**src/rtl/uart_tx_arbiter.sv**
```systemverilog
// Round-robin arbiter sharing one UART transmitter among NUM_REQ requesters.
// Optional macro UART_TX_ARB_CHAN_ID_EN prefixes each payload with a channel-id header frame.
module uart_tx_arbiter #(
  parameter int NUM_REQ       = 4,
  parameter int DATA_W        = 8,
  parameter int START_TIMEOUT = 1023,
  localparam int ID_W  = (NUM_REQ > 1) ? $clog2(NUM_REQ) : 1,
  localparam int CNT_W = $clog2(START_TIMEOUT + 1)
) (
  input  logic                        clk,
  input  logic                        rst,
  input  logic [NUM_REQ-1:0]          req,
  input  logic [NUM_REQ*DATA_W-1:0]   req_data,
  output logic [NUM_REQ-1:0]          ack,
  output logic                        err,
  output logic [ID_W-1:0]             grant_id,
  output logic                        active,
  output logic                        tx_enable,
  output logic [DATA_W-1:0]           tx_data,
  input  logic                        tx_busy
);

  typedef enum logic [1:0] {IDLE, START, WAIT_DONE, ACK} state_e;

  state_e              state_q, state_d;
  logic [CNT_W-1:0]    cnt_q, cnt_d;
  logic [ID_W-1:0]     ptr_q, ptr_d;
  logic [ID_W-1:0]     grant_id_q, grant_id_d;
  logic [DATA_W-1:0]   tx_data_q, tx_data_d;
  logic                tx_enable_q, tx_enable_d;
  logic                active_q, active_d;
  logic [NUM_REQ-1:0]  ack_q, ack_d;
  logic                err_q, err_d;

  logic                found;
  logic [ID_W-1:0]     winner;
  logic [ID_W-1:0]     cand;
  logic [NUM_REQ-1:0]  ack_onehot;

`ifdef UART_TX_ARB_CHAN_ID_EN
  logic                hdr_q, hdr_d;
  logic [DATA_W-1:0]   payload_q, payload_d;
`endif

  // First set request at or above the pointer, wrapping modulo NUM_REQ.
  always_comb begin
    found  = 1'b0;
    winner = '0;
    cand   = '0;
    for (int k = 0; k < NUM_REQ; k++) begin
      cand = ID_W'((int'(ptr_q) + k) % NUM_REQ);
      if (!found && req[cand]) begin
        found  = 1'b1;
        winner = cand;
      end
    end
  end

  assign ack_onehot = NUM_REQ'(1) << grant_id_q;

  always_comb begin
    state_d     = state_q;
    cnt_d       = cnt_q;
    ptr_d       = ptr_q;
    grant_id_d  = grant_id_q;
    tx_data_d   = tx_data_q;
    tx_enable_d = tx_enable_q;
    active_d    = active_q;
    ack_d       = '0;
    err_d       = 1'b0;
`ifdef UART_TX_ARB_CHAN_ID_EN
    hdr_d       = hdr_q;
    payload_d   = payload_q;
`endif
    case (state_q)
      IDLE: begin
        if (found && !tx_busy) begin
          grant_id_d  = winner;
          tx_enable_d = 1'b1;
          active_d    = 1'b1;
          cnt_d       = '0;
          state_d     = START;
`ifdef UART_TX_ARB_CHAN_ID_EN
          payload_d   = req_data[winner*DATA_W +: DATA_W];
          tx_data_d   = {1'b1, (DATA_W-1)'(winner)};
          hdr_d       = 1'b1;
`else
          tx_data_d   = req_data[winner*DATA_W +: DATA_W];
`endif
        end
      end
      START: begin
        if (tx_busy) begin
          tx_enable_d = 1'b0;
          state_d     = WAIT_DONE;
        end else if (cnt_q == CNT_W'(START_TIMEOUT)) begin
          // Transmitter never started: abandon any remaining frame and ack with err.
          tx_enable_d = 1'b0;
          ack_d       = ack_onehot;
          err_d       = 1'b1;
          state_d     = ACK;
        end else begin
          cnt_d = cnt_q + 1'b1;
        end
      end
      WAIT_DONE: begin
        if (!tx_busy) begin
`ifdef UART_TX_ARB_CHAN_ID_EN
          if (hdr_q) begin
            hdr_d       = 1'b0;
            tx_data_d   = payload_q;
            tx_enable_d = 1'b1;
            cnt_d       = '0;
            state_d     = START;
          end else begin
            ack_d   = ack_onehot;
            state_d = ACK;
          end
`else
          ack_d   = ack_onehot;
          state_d = ACK;
`endif
        end
      end
      ACK: begin
        active_d = 1'b0;
        ptr_d    = (grant_id_q == ID_W'(NUM_REQ - 1)) ? '0 : grant_id_q + 1'b1;
        state_d  = IDLE;
      end
      default: state_d = IDLE;
    endcase
  end

  always_ff @(posedge clk or posedge rst) begin
    if (rst) begin
      state_q     <= IDLE;
      cnt_q       <= '0;
      ptr_q       <= '0;
      grant_id_q  <= '0;
      tx_data_q   <= '0;
      tx_enable_q <= 1'b0;
      active_q    <= 1'b0;
      ack_q       <= '0;
      err_q       <= 1'b0;
    end else begin
      state_q     <= state_d;
      cnt_q       <= cnt_d;
      ptr_q       <= ptr_d;
      grant_id_q  <= grant_id_d;
      tx_data_q   <= tx_data_d;
      tx_enable_q <= tx_enable_d;
      active_q    <= active_d;
      ack_q       <= ack_d;
      err_q       <= err_d;
    end
  end

`ifdef UART_TX_ARB_CHAN_ID_EN
  always_ff @(posedge clk or posedge rst) begin
    if (rst) begin
      hdr_q     <= 1'b0;
      payload_q <= '0;
    end else begin
      hdr_q     <= hdr_d;
      payload_q <= payload_d;
    end
  end
`endif

  assign ack       = ack_q;
  assign err       = err_q;
  assign grant_id  = grant_id_q;
  assign active    = active_q;
  assign tx_enable = tx_enable_q;
  assign tx_data   = tx_data_q;

endmodule

```
**config.mk**
```make
export PLATFORM = ihp-sg13g2
export DESIGN_NAME = uart_tx_arbiter
export DESIGN_NICKNAME = d
export VERILOG_FILES = /design/src/rtl/uart_tx_arbiter.sv
export SDC_FILE = /design/constraint.sdc
export NUM_CORES = 1
export LEC_CHECK = 0
export ABC_AREA = 1
export ABC_CLOCK_PERIOD_IN_PS = 1600
export BUFFER_PORTS_ARGS = -buffer_cell sg13g2_buf_2
export CORE_ASPECT_RATIO = 0.7
export CORE_UTILIZATION = 54
export CTS_CLUSTER_DIAMETER = 120
export CTS_CLUSTER_SIZE = 5
export DETAILED_ROUTE_END_ITERATION = 7
export GPL_TIMING_DRIVEN = 0
export PLACE_DENSITY = 0.9
export SLEW_MARGIN = 20
export SYNTH_ARGS = -nofsm -noshare
export SYNTH_HDL_FRONTEND = slang
export SYNTH_SLANG_ARGS = --single-unit
```
**constraint.sdc**
```tcl
create_clock -name clk -period 1.6 [get_ports clk]
set_clock_uncertainty 0.1 [all_clocks]
set_input_delay 0.08 -clock clk [delete_from_list [all_inputs] [get_ports clk]]
set_output_delay 0.08 -clock clk [all_outputs]
set_load 0.05 [all_outputs]
```
==> After elaboration in Yosys (flattened, before gate mapping) <==
Index checks and enable logic that the tools add are counted.
{ "op_classes": {"n_addsub": 5, "order_cmp": 4, "eq_ne": 10, "shifts": 2, "muxes": 38, "n_reduce_logical": 16} }
{ "op_table": {"columns": ["cell", "count"], "rows": [
  ["32-bit by 6-bit indexed part select with 8-bit output", 1],
  ["10-bit two-way mux", 3],
  ["10-bit case mux with 2 select lines", 1],
  ["2-bit two-way mux", 9],
  ["1-bit two-way mux", 14],
  ["2-bit by 3-bit < comparator with 1-bit output (second input constant)", 4],
  ["4-bit two-way mux", 3],
  ["10-bit by 1-bit adder with 10-bit output (second input constant)", 1],
  ["10-bit == test (second input constant)", 1],
  ["1-bit binary-select mux with 2-bit select", 4],
  ["2-bit inequality test (second input constant)", 4],
  ["2-bit case mux with 4 select lines", 1],
  ["4-bit case mux with 2 select lines", 1],
  ["2-bit == test (second input constant)", 3],
  ["3-bit AND reduction", 2],
  ["2-bit by 1-bit adder with 2-bit output (second input constant)", 2],
  ["2-bit adder (second input constant)", 2],
  ["1-bit logical AND", 4],
  ["1-bit logical NOT", 4],
  ["1-bit case mux with 2 select lines", 2],
  ["2-bit AND reduction", 2],
  ["4-bit AND reduction", 1],
  ["2-bit nonzero test", 2],
  ["1-bit by 2-bit << shifter with 4-bit output (first input constant)", 1],
  ["3 further kinds", 3]
]} }
{ "word_totals": {"ff_bits": 31, "inputBits": 39, "out_inout_bits": 17, "word_cells": 84} }

==> Longest topological paths before layout <==
Gate-level depths: netlist of the first run.
{ "logic_depth": {"ltp_word": 15, "depth_mapped": 16, "mapped_depth_nobuf": 14} }

==> Worst setup path after synthesis of the first run <==
OpenSTA, ideal clock, no wires.
{ "synth_path": {"path_kind": "register to register", "start": "register cnt_q[0]", "end": "register cnt_q[3]", "setup_time_ns": 0.131, "t_arrival_ns": 1.137, "required_time_ns": 1.369, "slack_ns": 0.232, "path_stages_with_launch": 14, "path_cell_list": "dfrbpq_1 > nand2_2 > nor2_2 > nand2_2 > nor2b_2 > nand2_2 > nor2b_2 > nand2_2 > nor2b_2 > nand3_1 > nand2_2 > buf_8 > nand2_2 > o21ai_1"} }
{ "synth_via": {"elab_chain_len": 4, "elab_cells_between_ends": 7, "cone_classes": "add/sub (1); eq/ne (2); mux (3); reduce/logical (1)"} }
{ "synth_lines": {"columns": ["item", "line", "rtl"], "rows": [
  ["start: declaration", "26", "logic [CNT_W-1:0] cnt_q, cnt_d;"],
  ["start signal: assignment", "147", "cnt_q <= cnt_d;"],
  ["10-bit by 1-bit adder with 10-bit output", "103", "cnt_d = cnt_q + 1'b1;"],
  ["10-bit two-way mux", "96", "end else if (cnt_q == CNT_W'(START_TIMEOUT)) begin"],
  ["10-bit two-way mux", "93", "if (tx_busy) begin"],
  ["10-bit case mux with 2 select lines", "75", "case (state_q)"]
]} }
Parallel ways exist; a longest one is shown, timed or not. The select of a mux whose other input is x is not followed.
A chain may end at the register's enable or synchronous reset.

==> Worst setup path in the final report of the first run <==
Same ends and word-level chain as after synthesis.

==> impl_metrics.py, run 1 <==
metrics = {
    "synth": {
        "synth_area_leaders": "dfrbpq_1 44%, nand2_1 9.1%, nand2b_1 8.5%",
        "synth_largest_area_cell": "dfrbpq_1",
        "ys_warn_count": 1,
        "synth.top_cell.area_share_pct": 44.4,
        "synth-seq-cells": 31,
        "yosysUniqueCellTypes": 22,
        "synth_area_um2": 3420,
        "syn_nets": 282,
        "syn_inst": 243,
        "avgSynthCellArea_um2": 14.1,
        "ys_seq_area_share_pct": 44.4,
    },
    "clocking": {
        "h-tree-depth": 3,
        "numCtsBuffers": 9,
        "clock_latency_ns": 0.21,
        "cts.sinks": 31,
        "path_clk_slew_ns": 0.04,
        "cts-root-buf": "buf_4",
        "cts_tree": "built",
        "clockBufferDepth": 2,
    },
    "critical_path": {
        "slowest_delay_ns": 0.20,
        "rr_worst_depth": 15,
        "crit_path_frequent_cell": "nand2_2",
        "path_cells": "nand2_2 -> nor2_2 -> nand2_2 -> nor2b_2 -> nand2_2 -> nor2b_2 -> nand2_2 -> nor2b_2 -> nand3_1 -> buf_1 -> nand2_2 -> buf_8 -> buf_16 -> nand2_2 -> o21ai_1",
        "start_kind": "register",
        "cp-end-kind": "register",
        "crit_arrival_ns": 1.52,
        "cp_top_family": "simple AND/OR/NAND/NOR gates",
        "critPathMaxFanout": 8,
        "cp_num_cells": 15,
        "worstSetupPathType": "register to register",
        "slowest_stage": "dfrbpq_2",
        "critPathRequiredTime_ns": 1.57,
        "cp_num_buf_inv": 3,
    },
    "floorplan": {
        "dieWidth_um": 130,
        "die-area_um2": 13200,
        "start_util_pct": 56.3,
        "boundaryPins": 56,
        "coreArea_um2": 6080,
        "dieHeight_um": 102,
        "tap_cells": 0,
        "fp-row-count": 17,
    },
    "power_and_ir_drop": {
        "p_clk_share_pct": 9.2,
        "powerDensity_nw_per_um2": 895,
        "combPwrFrac_pct": 55.2,
        "worst_ir_drop_vdd_mv": 20.3,
        "switchingPower_uw": 1570,
        "p_sw_share_pct": 37.2,
        "cellLeakagePower_uw": 0.122,
        "internal_power_uw": 2660,
        "pwr-share-seq_pct": 35.6,
    },
    "timing": {
        "fin_crit_sh_pct": 96.9,
        "worst_slew_pin_slew_ns": 0.268,
        "finalSetupViolations": 0,
        "maxSlewViolCount": 0,
        "hold_viol": 0,
        "drv_fanout": 0,
        "maxSlewHeadroom_pct": 89.3,
        "rsz0062_at_grt": "yes",
        "period_minus_slack_ns": 1.55,
        "worst_hold_slack_ns": 0.0334,
        "max_freq_mhz": 645,
    },
    "finish": {
        "fin_cells": 354,
        "num_antenna_cells": 0,
        "layout-drive-gt1-share_pct": 37.0,
        "area_growth_pct": 38.1,
        "finalNetCount": 394,
        "postLayoutCoreUtil_pct": 77.8,
    },
    "grt": {
        "grt_usage_pct": 7.78,
        "grt_overflow_total": 0,
        "grt_antenna_before_repair": 0,
        "grt_max_degree": 9,
        "grt_pass1_wl_mm": 11.7,
        "first_global_vias": 1937,
    },
    "drt": {
        "route.metal4.wl_um": 405,
        "post_drt_wl_per_cell_um": 23.2,
        "wl_metal3_mm": 3.38,
        "first_pass_iters": 4,
        "wl_metal2_mm": 4.37,
        "drc": 0,
        "ant_nets": 0,
        "vias_per_cell": 5.58,
        "dr_total_vias": 1976,
        "wl_mm": 8.20,
        "drt_iter0_drc": 131,
    },
    "place": {
        "port_buffers": 55,
        "gp_congestion": 0.567,
        "place_inst": 308,
        "dp_hpwl_mm": 5.49,
    },
    "run": {
        "cap_violations": 0,
    },
    "run_status": {
        "status": "finished clean",
    },
    "worst_hold_path": {
        "min_delay_path_depth": 4,
        "hold_class": "input port to register",
    },
}
==> layer usage <==
layer / up-vias / share of wire (%) / global-route usage, %
Metal2: 879 / 53 / 18.9
Metal4: 2 / 4.9 / 0.178
Metal1: 1022 / - / -
Metal5: - / 0.56 / 0
Metal3: 73 / 41 / 12.9
==> layout by cell type (no fill, tap or decap), types with 4 or more instances in the layout <==
cell type / Yosys / layout
a21oi_1: 6 / 5
buf_1: 1 / 35
buf_2: 2 / 59
buf_4: 0 / 10
buf_8: 2 / 7
dfrbpq_1: 31 / 26
dfrbpq_2: 0 / 5
inv_1: 22 / 21
nand2_1: 43 / 31
nand2_2: 12 / 24
nand2b_1: 32 / 32
nand3_1: 18 / 18
nand3b_1: 14 / 14
nor2_1: 21 / 15
nor2_2: 4 / 10
nor2b_2: 4 / 4
nor3_2: 0 / 4
o21ai_1: 13 / 13
xnor2_1: 5 / 5
==> final cells by class <==
type	instances	area (µm²)
clock buffer	9	131
clock inverter	1	5.44
fill	261	1350
timing repair buffer	102	1040
inverter	24	156
sequential	31	1530
multi-input combinational	183	1790
buffer	4	78.0
==> final timing paths <==
kind                                  startpoint                endpoint  slack [ns]
max                         cnt_q[0]$_DFFE_PP0P_    cnt_q[3]$_DFFE_PP0P_        0.05
min reg2reg                tx_enable$_DFFE_PP0P_   tx_enable$_DFFE_PP0P_        0.20
max in group asynchronous                    rst        ack[1]$_DFF_PP0_        0.83
min                                  req_data[9]  tx_data[1]$_DFFE_PP0P_        0.03
min in group asynchronous                    rst  tx_data[1]$_DFFE_PP0P_        0.27
max reg2reg                 cnt_q[0]$_DFFE_PP0P_    cnt_q[3]$_DFFE_PP0P_        0.05
==> power groups by stage <==
| stage | registers [µW] | logic [µW] | clock network, µW |
|---|---|---|---|
| 3_3_place_gp | 1490 | 1500 | 0 |
| 5_1_grt | 1530 | 2510 | 426 |
| 3_5_place_dp | 1500 | 1600 | 0 |
| 2_1_floorplan | 1710 | 932 | 0 |
| 6_report | 1510 | 2340 | 388 |
| 4_1_cts | 1490 | 1850 | 391 |
==> kinds of logic after synthesis <==
| family | Yosys count | synth area share [%] |
|---|---|---|
| flops | 31 | 44.4 |
| xor+xnor | 6 | 2.54 |
| simple gates | 154 | 40.2 |
| compound gates | 23 | 6.57 |
| buf+inv | 29 | 6.36 |
==> sequential cells by signal, summed over array words and instances (netlist names) <==
signal / flops
grant_id: 2
tx_enable: 1
err: 1
state_q: 2
ack: 4
ptr_q: 2
cnt_q: 10
tx_data: 8
active: 1
==> synthesized netlist by cell type (all sizes together) <==
cell type	number
xnor2	5
inv	24
a21o	3
nand2	55
dfrbpq	31
a21oi	6
xor2	1
nand3b	14
nor3	6
nand2b	32
nand3	18
o21ai	13
buf	5
nor2b	4
a221oi	1
nor2	25
==> stage by stage <==
step / cell area [µm²] / setup TNS, ns / power (µW) / worst slack [ns]
finish: 4730 / 0 / 4230 / 0.0500
global route: 4730 / -0.438 / 4470 / -0.0494
CTS: 4320 / 0 / 3730 / 0.00500
detailed placement: 4000 / -3.32 / 3100 / -0.270
global placement: 3920 / 0 / 2980 / 0.0939
floorplan: 3420 / 0 / 2640 / 0.232
==> timing repair <==
action / 4_1_cts / 5_1_grt
gates resized for setup: 23 / 35
setup buffers: 10 / 28
hold buffers: 1 / 0
pin swaps: 7 / 20
endpoints found under the setup margin: 20 / 24
hold endpoints to repair: 2 / 0
==> tightest hold or removal path: cells and delay by family <==
family        cells  cell delay, ns
simple gates      3            0.17
buf+inv           1            0.05
(Power assumes the default switching activity.)
==> run 2, diff against run 1 <==
Settings changed: GPL_TIMING_DRIVEN 0 to default.
==> impl_metrics.py, run 2 (synthesized netlist as in run 1, its figures left out) <==
metrics = {
    "critical_path": {
        "reg2reg_slack_ns": 0.04,
        "path_cells": "nand2_2 -> nor2_2 -> nand2_2 -> nor2b_2 -> nand2_2 -> nor2b_2 -> nand2_2 -> nor2b_2 -> nand3_1 -> buf_1 -> nand2_2 -> buf_8 -> nand2_2 -> o21ai_1",
        "start_kind": "register",
        "cp-end-kind": "register",
        "slowest_delay_ns": 0.21,
        "crit_arrival_ns": 1.52,
        "critPathMaxFanout": 7,
        "slowest_stage": "dfrbpq_2",
        "cp_num_buf_inv": 2,
        "cp_top_family": "simple AND/OR/NAND/NOR gates",
        "critPathRequiredTime_ns": 1.56,
        "rr_worst_depth": 14,
        "worstSetupPathType": "register to register",
        "r2r_end": "cnt_q[3]$_DFFE_PP0P_",
        "r2r_start": "cnt_q[0]$_DFFE_PP0P_",
        "crit_path_frequent_cell": "nand2_2",
    },
    "grt": {
        "use_metal3_pct": 13.1,
        "grt_pass1_wl_mm": 11.2,
        "grt_max_degree": 9,
        "first_global_vias": 1913,
        "grt_antenna_before_repair": 0,
        "grt-busiest-layer": "Metal2",
        "grtUsagemetal4_pct": 0,
        "grt_use_metal2_pct": 16.7,
        "grt_overflow_total": 0,
        "grt_usage_pct": 7.34,
    },
    "clocking": {
        "path_clk_slew_ns": 0.04,
        "cts.sinks": 31,
        "clock_latency_ns": 0.22,
        "clockBufferDepth": 2,
        "cts_tree": "built",
        "numCtsBuffers": 9,
        "h-tree-depth": 3,
        "cts-root-buf": "buf_4",
    },
    "finish": {
        "regMostFlops": "cnt_q",
        "finalNetCount": 383,
        "final_cell_mix": "57 x buf_2, 33 x nand2_1, 33 x buf_1",
        "layout-drive-gt1-share_pct": 32.9,
        "area_growth_pct": 29.1,
        "num_antenna_cells": 0,
        "fin_cells": 343,
        "layout_commonest_cell": "buf_2",
        "largest_reg_flops": 10,
    },
    "place": {
        "dp_hpwl_mm": 5.40,
        "place_inst": 312,
        "port_buffers": 55,
        "gp_congestion": 0.569,
    },
    "timing": {
        "finalSetupViolations": 0,
        "drv_fanout": 0,
        "maxSlewHeadroom_pct": 87.1,
        "max_freq_mhz": 639,
        "maxSlewViolCount": 0,
        "fin_crit_sh_pct": 97.8,
        "hold_viol": 0,
        "worst_slew_pin_slew_ns": 0.324,
        "period_minus_slack_ns": 1.56,
    },
    "power_and_ir_drop": {
        "p_sw_share_pct": 37.8,
        "switchingPower_uw": 1390,
        "power_uw": 3680,
        "powerDensity_nw_per_um2": 833,
        "internal_power_uw": 2290,
        "cellLeakagePower_uw": 0.130,
        "pwr-share-seq_pct": 40.6,
        "combPwrFrac_pct": 48.9,
        "worst_ir_drop_vdd_mv": 5.68,
        "p_clk_share_pct": 10.5,
    },
    "run": {
        "cap_violations": 0,
    },
    "floorplan": {
        "tap_cells": 0,
        "coreArea_um2": 6080,
        "die-area_um2": 13200,
        "fp-row-count": 17,
        "start_util_pct": 56.3,
        "dieHeight_um": 102,
        "boundaryPins": 56,
        "dieWidth_um": 130,
    },
    "drt": {
        "post_drt_wl_per_cell_um": 21.4,
        "first_pass_iters": 4,
        "drc": 0,
        "dr_total_vias": 1829,
        "drt_iter0_drc": 144,
        "wl_mm": 7.33,
        "ant_nets": 0,
        "vias_per_cell": 5.33,
    },
    "run_status": {
        "status": "finished clean",
    },
    "worst_hold_path": {
        "hold_end": "tx_data[1]$_DFFE_PP0P_",
        "min_delay_path_depth": 4,
        "min_from": "req_data[1]",
        "hold_class": "input port to register",
    },
}
==> run 2: cell types whose count changed in the layout (fill, tap and decap cells not counted), moves of 3 or more <==
cell | previous run | this run
buf_16 | 3 | 0
nor3_1 | 2 | 5
buf_8 | 7 | 3
nor3_2 | 4 | 1
==> run 2: repair_timing <==
item                                   in CTS  in global routing
hold buffers                                1                  0
setup buffers                               2                 18
setup endpoints to repair                   3                 25
pin swaps                                   1                  8
gates resized for setup                     0                 24
endpoints found under the hold margin       2                  0
==> run 2: final cells by class <==
type	instances	area (µm²)
clock buffers	9	131
clock inverters	1	5.44
fillers	300	1660
inverters	24	147
multi-input cells	183	1750
flip-flops and latches	31	1520
repair buffers	95	858
==> run 2: worst max path at each step <==
stage	startpoint	endpoint	depth (start not counted)
finish	cnt_q[0]$_DFFE_PP0P_	cnt_q[3]$_DFFE_PP0P_	14
global route	cnt_q[0]$_DFFE_PP0P_	cnt_q[3]$_DFFE_PP0P_	14
CTS	ptr_q[0]$_DFFE_PP0P_	tx_data[7]$_DFFE_PP0P_	12
detailed placement	ptr_q[0]$_DFFE_PP0P_	tx_data[6]$_DFFE_PP0P_	14
global placement	ptr_q[0]$_DFFE_PP0P_	tx_data[3]$_DFFE_PP0P_	12
floorplan	cnt_q[0]$_DFFE_PP0P_	cnt_q[3]$_DFFE_PP0P_	13
==> run 2: through the flow <==
step	TNS, ns	utilization (%)	hold WS (ns)	setup slack (ns)	cell area, µm²
CTS	0	69.1	0.0202	0.00803	4200
floorplan	0	-	0.0359	0.232	3420
global route	-0.605	72.7	0.0119	-0.0820	4420
global placement	0	66.3	0.127	0.0724	4030
finish	0	72.7	0.0260	0.0360	4420
detailed placement	0	66.3	0.129	0.0162	4030
==> run 2: metal layers <==
layer	wire, µm	share of wire (%)
Metal3	3380	46
Metal2	3840	52
Metal4	113	1.5
Metal5	0	0
==> run 2: power by group through the flow <==
stage,registers (µW),logic (µW),clock network [µW]
after floorplan,1710,932,0
after global placement,1490,1570,0
after detailed placement,1500,1620,0
after CTS,1490,1620,391
after global routing,1520,1980,428
final,1500,1800,385
==> run 2: worst min-delay path, delay by kind of cell <==
kind / cells / cell delay [ns]
buffers and inverters: 1 / 0.06
and+or+nand+nor: 3 / 0.16
==> run 3, diff against run 2 <==
Settings changed: BUFFER_PORTS_ARGS -buffer_cell sg13g2_buf_2 to default, CORE_UTILIZATION 54 to 57, DONT_BUFFER_PORTS from default to 1, PLACE_DENSITY 0.9 to 0.83.
==> impl_metrics.py, run 3 (synthesized netlist as in run 1, its figures left out) <==
metrics = {
    "finish": {
        "fin_cells": 310,
        "final_cell_mix": "40 x nand2_1, 32 x nand2b_1, 29 x dfrbpq_1, 29 x dlygate4sd3_1, 23 x inv_1",
        "num_antenna_cells": 0,
        "layout_commonest_cell": "nand2_1",
        "largest_reg_flops": 10,
        "layout-drive-gt1-share_pct": 16.8,
        "regMostFlops": "cnt_q",
        "finalNetCount": 350,
        "area_growth_pct": 24.3,
    },
    "timing": {
        "maxSlewViolCount": 0,
        "worst_slew_pin_slew_ns": 0.343,
        "tns_ns": 0,
        "drv_fanout": 0,
        "max_freq_mhz": 656,
        "finalSetupViolations": 0,
        "fin_crit_sh_pct": 95.2,
        "maxSlewHeadroom_pct": 86.3,
        "hold_viol": 0,
        "period_minus_slack_ns": 1.52,
    },
    "floorplan": {
        "dieWidth_um": 128,
        "boundaryPins": 56,
        "dieHeight_um": 99.8,
        "die-area_um2": 12700,
        "tap_cells": 0,
        "start_util_pct": 61.4,
        "fp-row-count": 16,
        "coreArea_um2": 5570,
    },
    "critical_path": {
        "start_kind": "register",
        "cp_num_buf_inv": 2,
        "critPathMaxFanout": 8,
        "rr_worst_depth": 11,
        "cp-end-kind": "register",
        "cp_top_family": "simple AND/OR/NAND/NOR gates",
        "crit_arrival_ns": 1.52,
        "worstSetupPathType": "register to register",
        "slowest_delay_ns": 0.21,
        "critPathRequiredTime_ns": 1.59,
        "cp_num_cells": 11,
        "slowest_stage": "dfrbpq_2",
        "path_cells": "buf_2 -> xnor2_1 -> nand2_1 -> inv_1 -> nor2_2 -> nand2_1 -> nor3_1 -> nor2_2 -> nor2_2 -> nand3_1 -> nand3_1",
        "crit_path_frequent_cell": "nor2_2",
    },
    "power_and_ir_drop": {
        "worst_ir_drop_vdd_mv": 9.59,
        "power_uw": 3510,
        "cellLeakagePower_uw": 0.113,
        "powerDensity_nw_per_um2": 825,
    },
    "place": {
        "place_inst": 256,
        "port_buffers": 0,
        "gp_congestion": 0.611,
        "dp_hpwl_mm": 4.87,
    },
    "grt": {
        "use_metal3_pct": 13.1,
        "grt_max_degree": 9,
        "first_global_vias": 1818,
        "grt_use_metal2_pct": 21.3,
        "grt-busiest-layer": "Metal2",
        "grt_overflow_total": 0,
        "grtUsagemetal4_pct": 0.503,
        "grt_usage_pct": 8.43,
        "grt_pass1_wl_mm": 11.5,
        "grt_antenna_before_repair": 0,
    },
    "clocking": {
        "path_clk_slew_ns": 0.04,
        "cts_tree": "built",
        "numCtsBuffers": 9,
        "h-tree-depth": 3,
        "clockBufferDepth": 2,
        "clock_latency_ns": 0.22,
        "cts.sinks": 31,
        "cts-root-buf": "buf_4",
    },
    "drt": {
        "drc": 0,
        "drt_iter0_drc": 119,
        "route.metal4.wl_um": 285,
        "ant_nets": 0,
        "vias_per_cell": 5.75,
        "dr_total_vias": 1781,
        "wl_mm": 7.46,
        "wl_metal3_mm": 3.31,
        "post_drt_wl_per_cell_um": 24.1,
        "wl_metal2_mm": 3.86,
        "first_pass_iters": 4,
    },
    "worst_hold_path": {
        "hold_class": "input port to register",
        "min_delay_path_depth": 5,
    },
    "run_status": {
        "status": "finished clean",
    },
    "run": {
        "cap_violations": 0,
    },
}
run 3: path summary, 6_finish.rpt:
kind / start / to / slack (ns)
hold / removal: req_data[20] / tx_data[4]$_DFFE_PP0P_ / 0.02
min in group asynchronous: rst / tx_data[1]$_DFFE_PP0P_ / 0.09
setup reg to reg: ptr_q[0]$_DFFE_PP0P_ / tx_data[6]$_DFFE_PP0P_ / 0.08
setup / recovery: ptr_q[0]$_DFFE_PP0P_ / tx_data[6]$_DFFE_PP0P_ / 0.08
max in group asynchronous: rst / err$_DFF_PP0_ / 0.91
hold reg to reg: cnt_q[9]$_DFFE_PP0P_ / cnt_q[9]$_DFFE_PP0P_ / 0.21
run 3: repair_timing:
action,in CTS,in global routing
gates resized for setup,0,17
hold endpoints to repair,14,0
hold buffers,29,0
setup endpoints to repair,0,24
setup buffers,0,15
run 3: worst reg2reg max path, delay by kind of cell (launching register included):
kind                   cells  stage delay, ns
XOR/XNOR                   1            0.12
buffers and inverters      2            0.14
flip-flops                 1            0.21
AND/OR/NAND/NOR            8            0.84
run 3: per-stage QoR:
step / area (µm²) / hold WS, ns / worst slack (ns) / utilization [%]
2_1_floorplan: 3420 / 0.0359 / 0.232 / -
3_3_place_gp: 3490 / 0.0399 / 0.0588 / 62.6
3_5_place_dp: 3490 / 0.0386 / 0.0279 / 62.6
4_1_cts: 4100 / 0.0101 / 0.0116 / 73.5
5_1_grt: 4250 / 0.0237 / -0.0753 / 76.3
6_report: 4250 / 0.0236 / 0.0764 / 76.3
run 3: cell type report:
class	count	area (µm²)
clock buffer	9	131
clock inverter	1	5.44
fill	240	1320
inverter	24	145
multi-input combinational	183	1710
sequential	31	1520
timing repair buffer	62	742
run 3: per-layer routing:
metal   vias up  share of wire [%]
Metal1      934                  -
Metal3       56                 44
Metal5        -              0.040
Metal4        2                3.8
Metal2      789                 52
run 3: where the power goes:
part | internal, µW | switching [µW] | total, µW
registers | 1370 | 394 | 1770
clock network | 207 | 178 | 385
logic | 587 | 775 | 1360
total | 2170 | 1350 | 3510
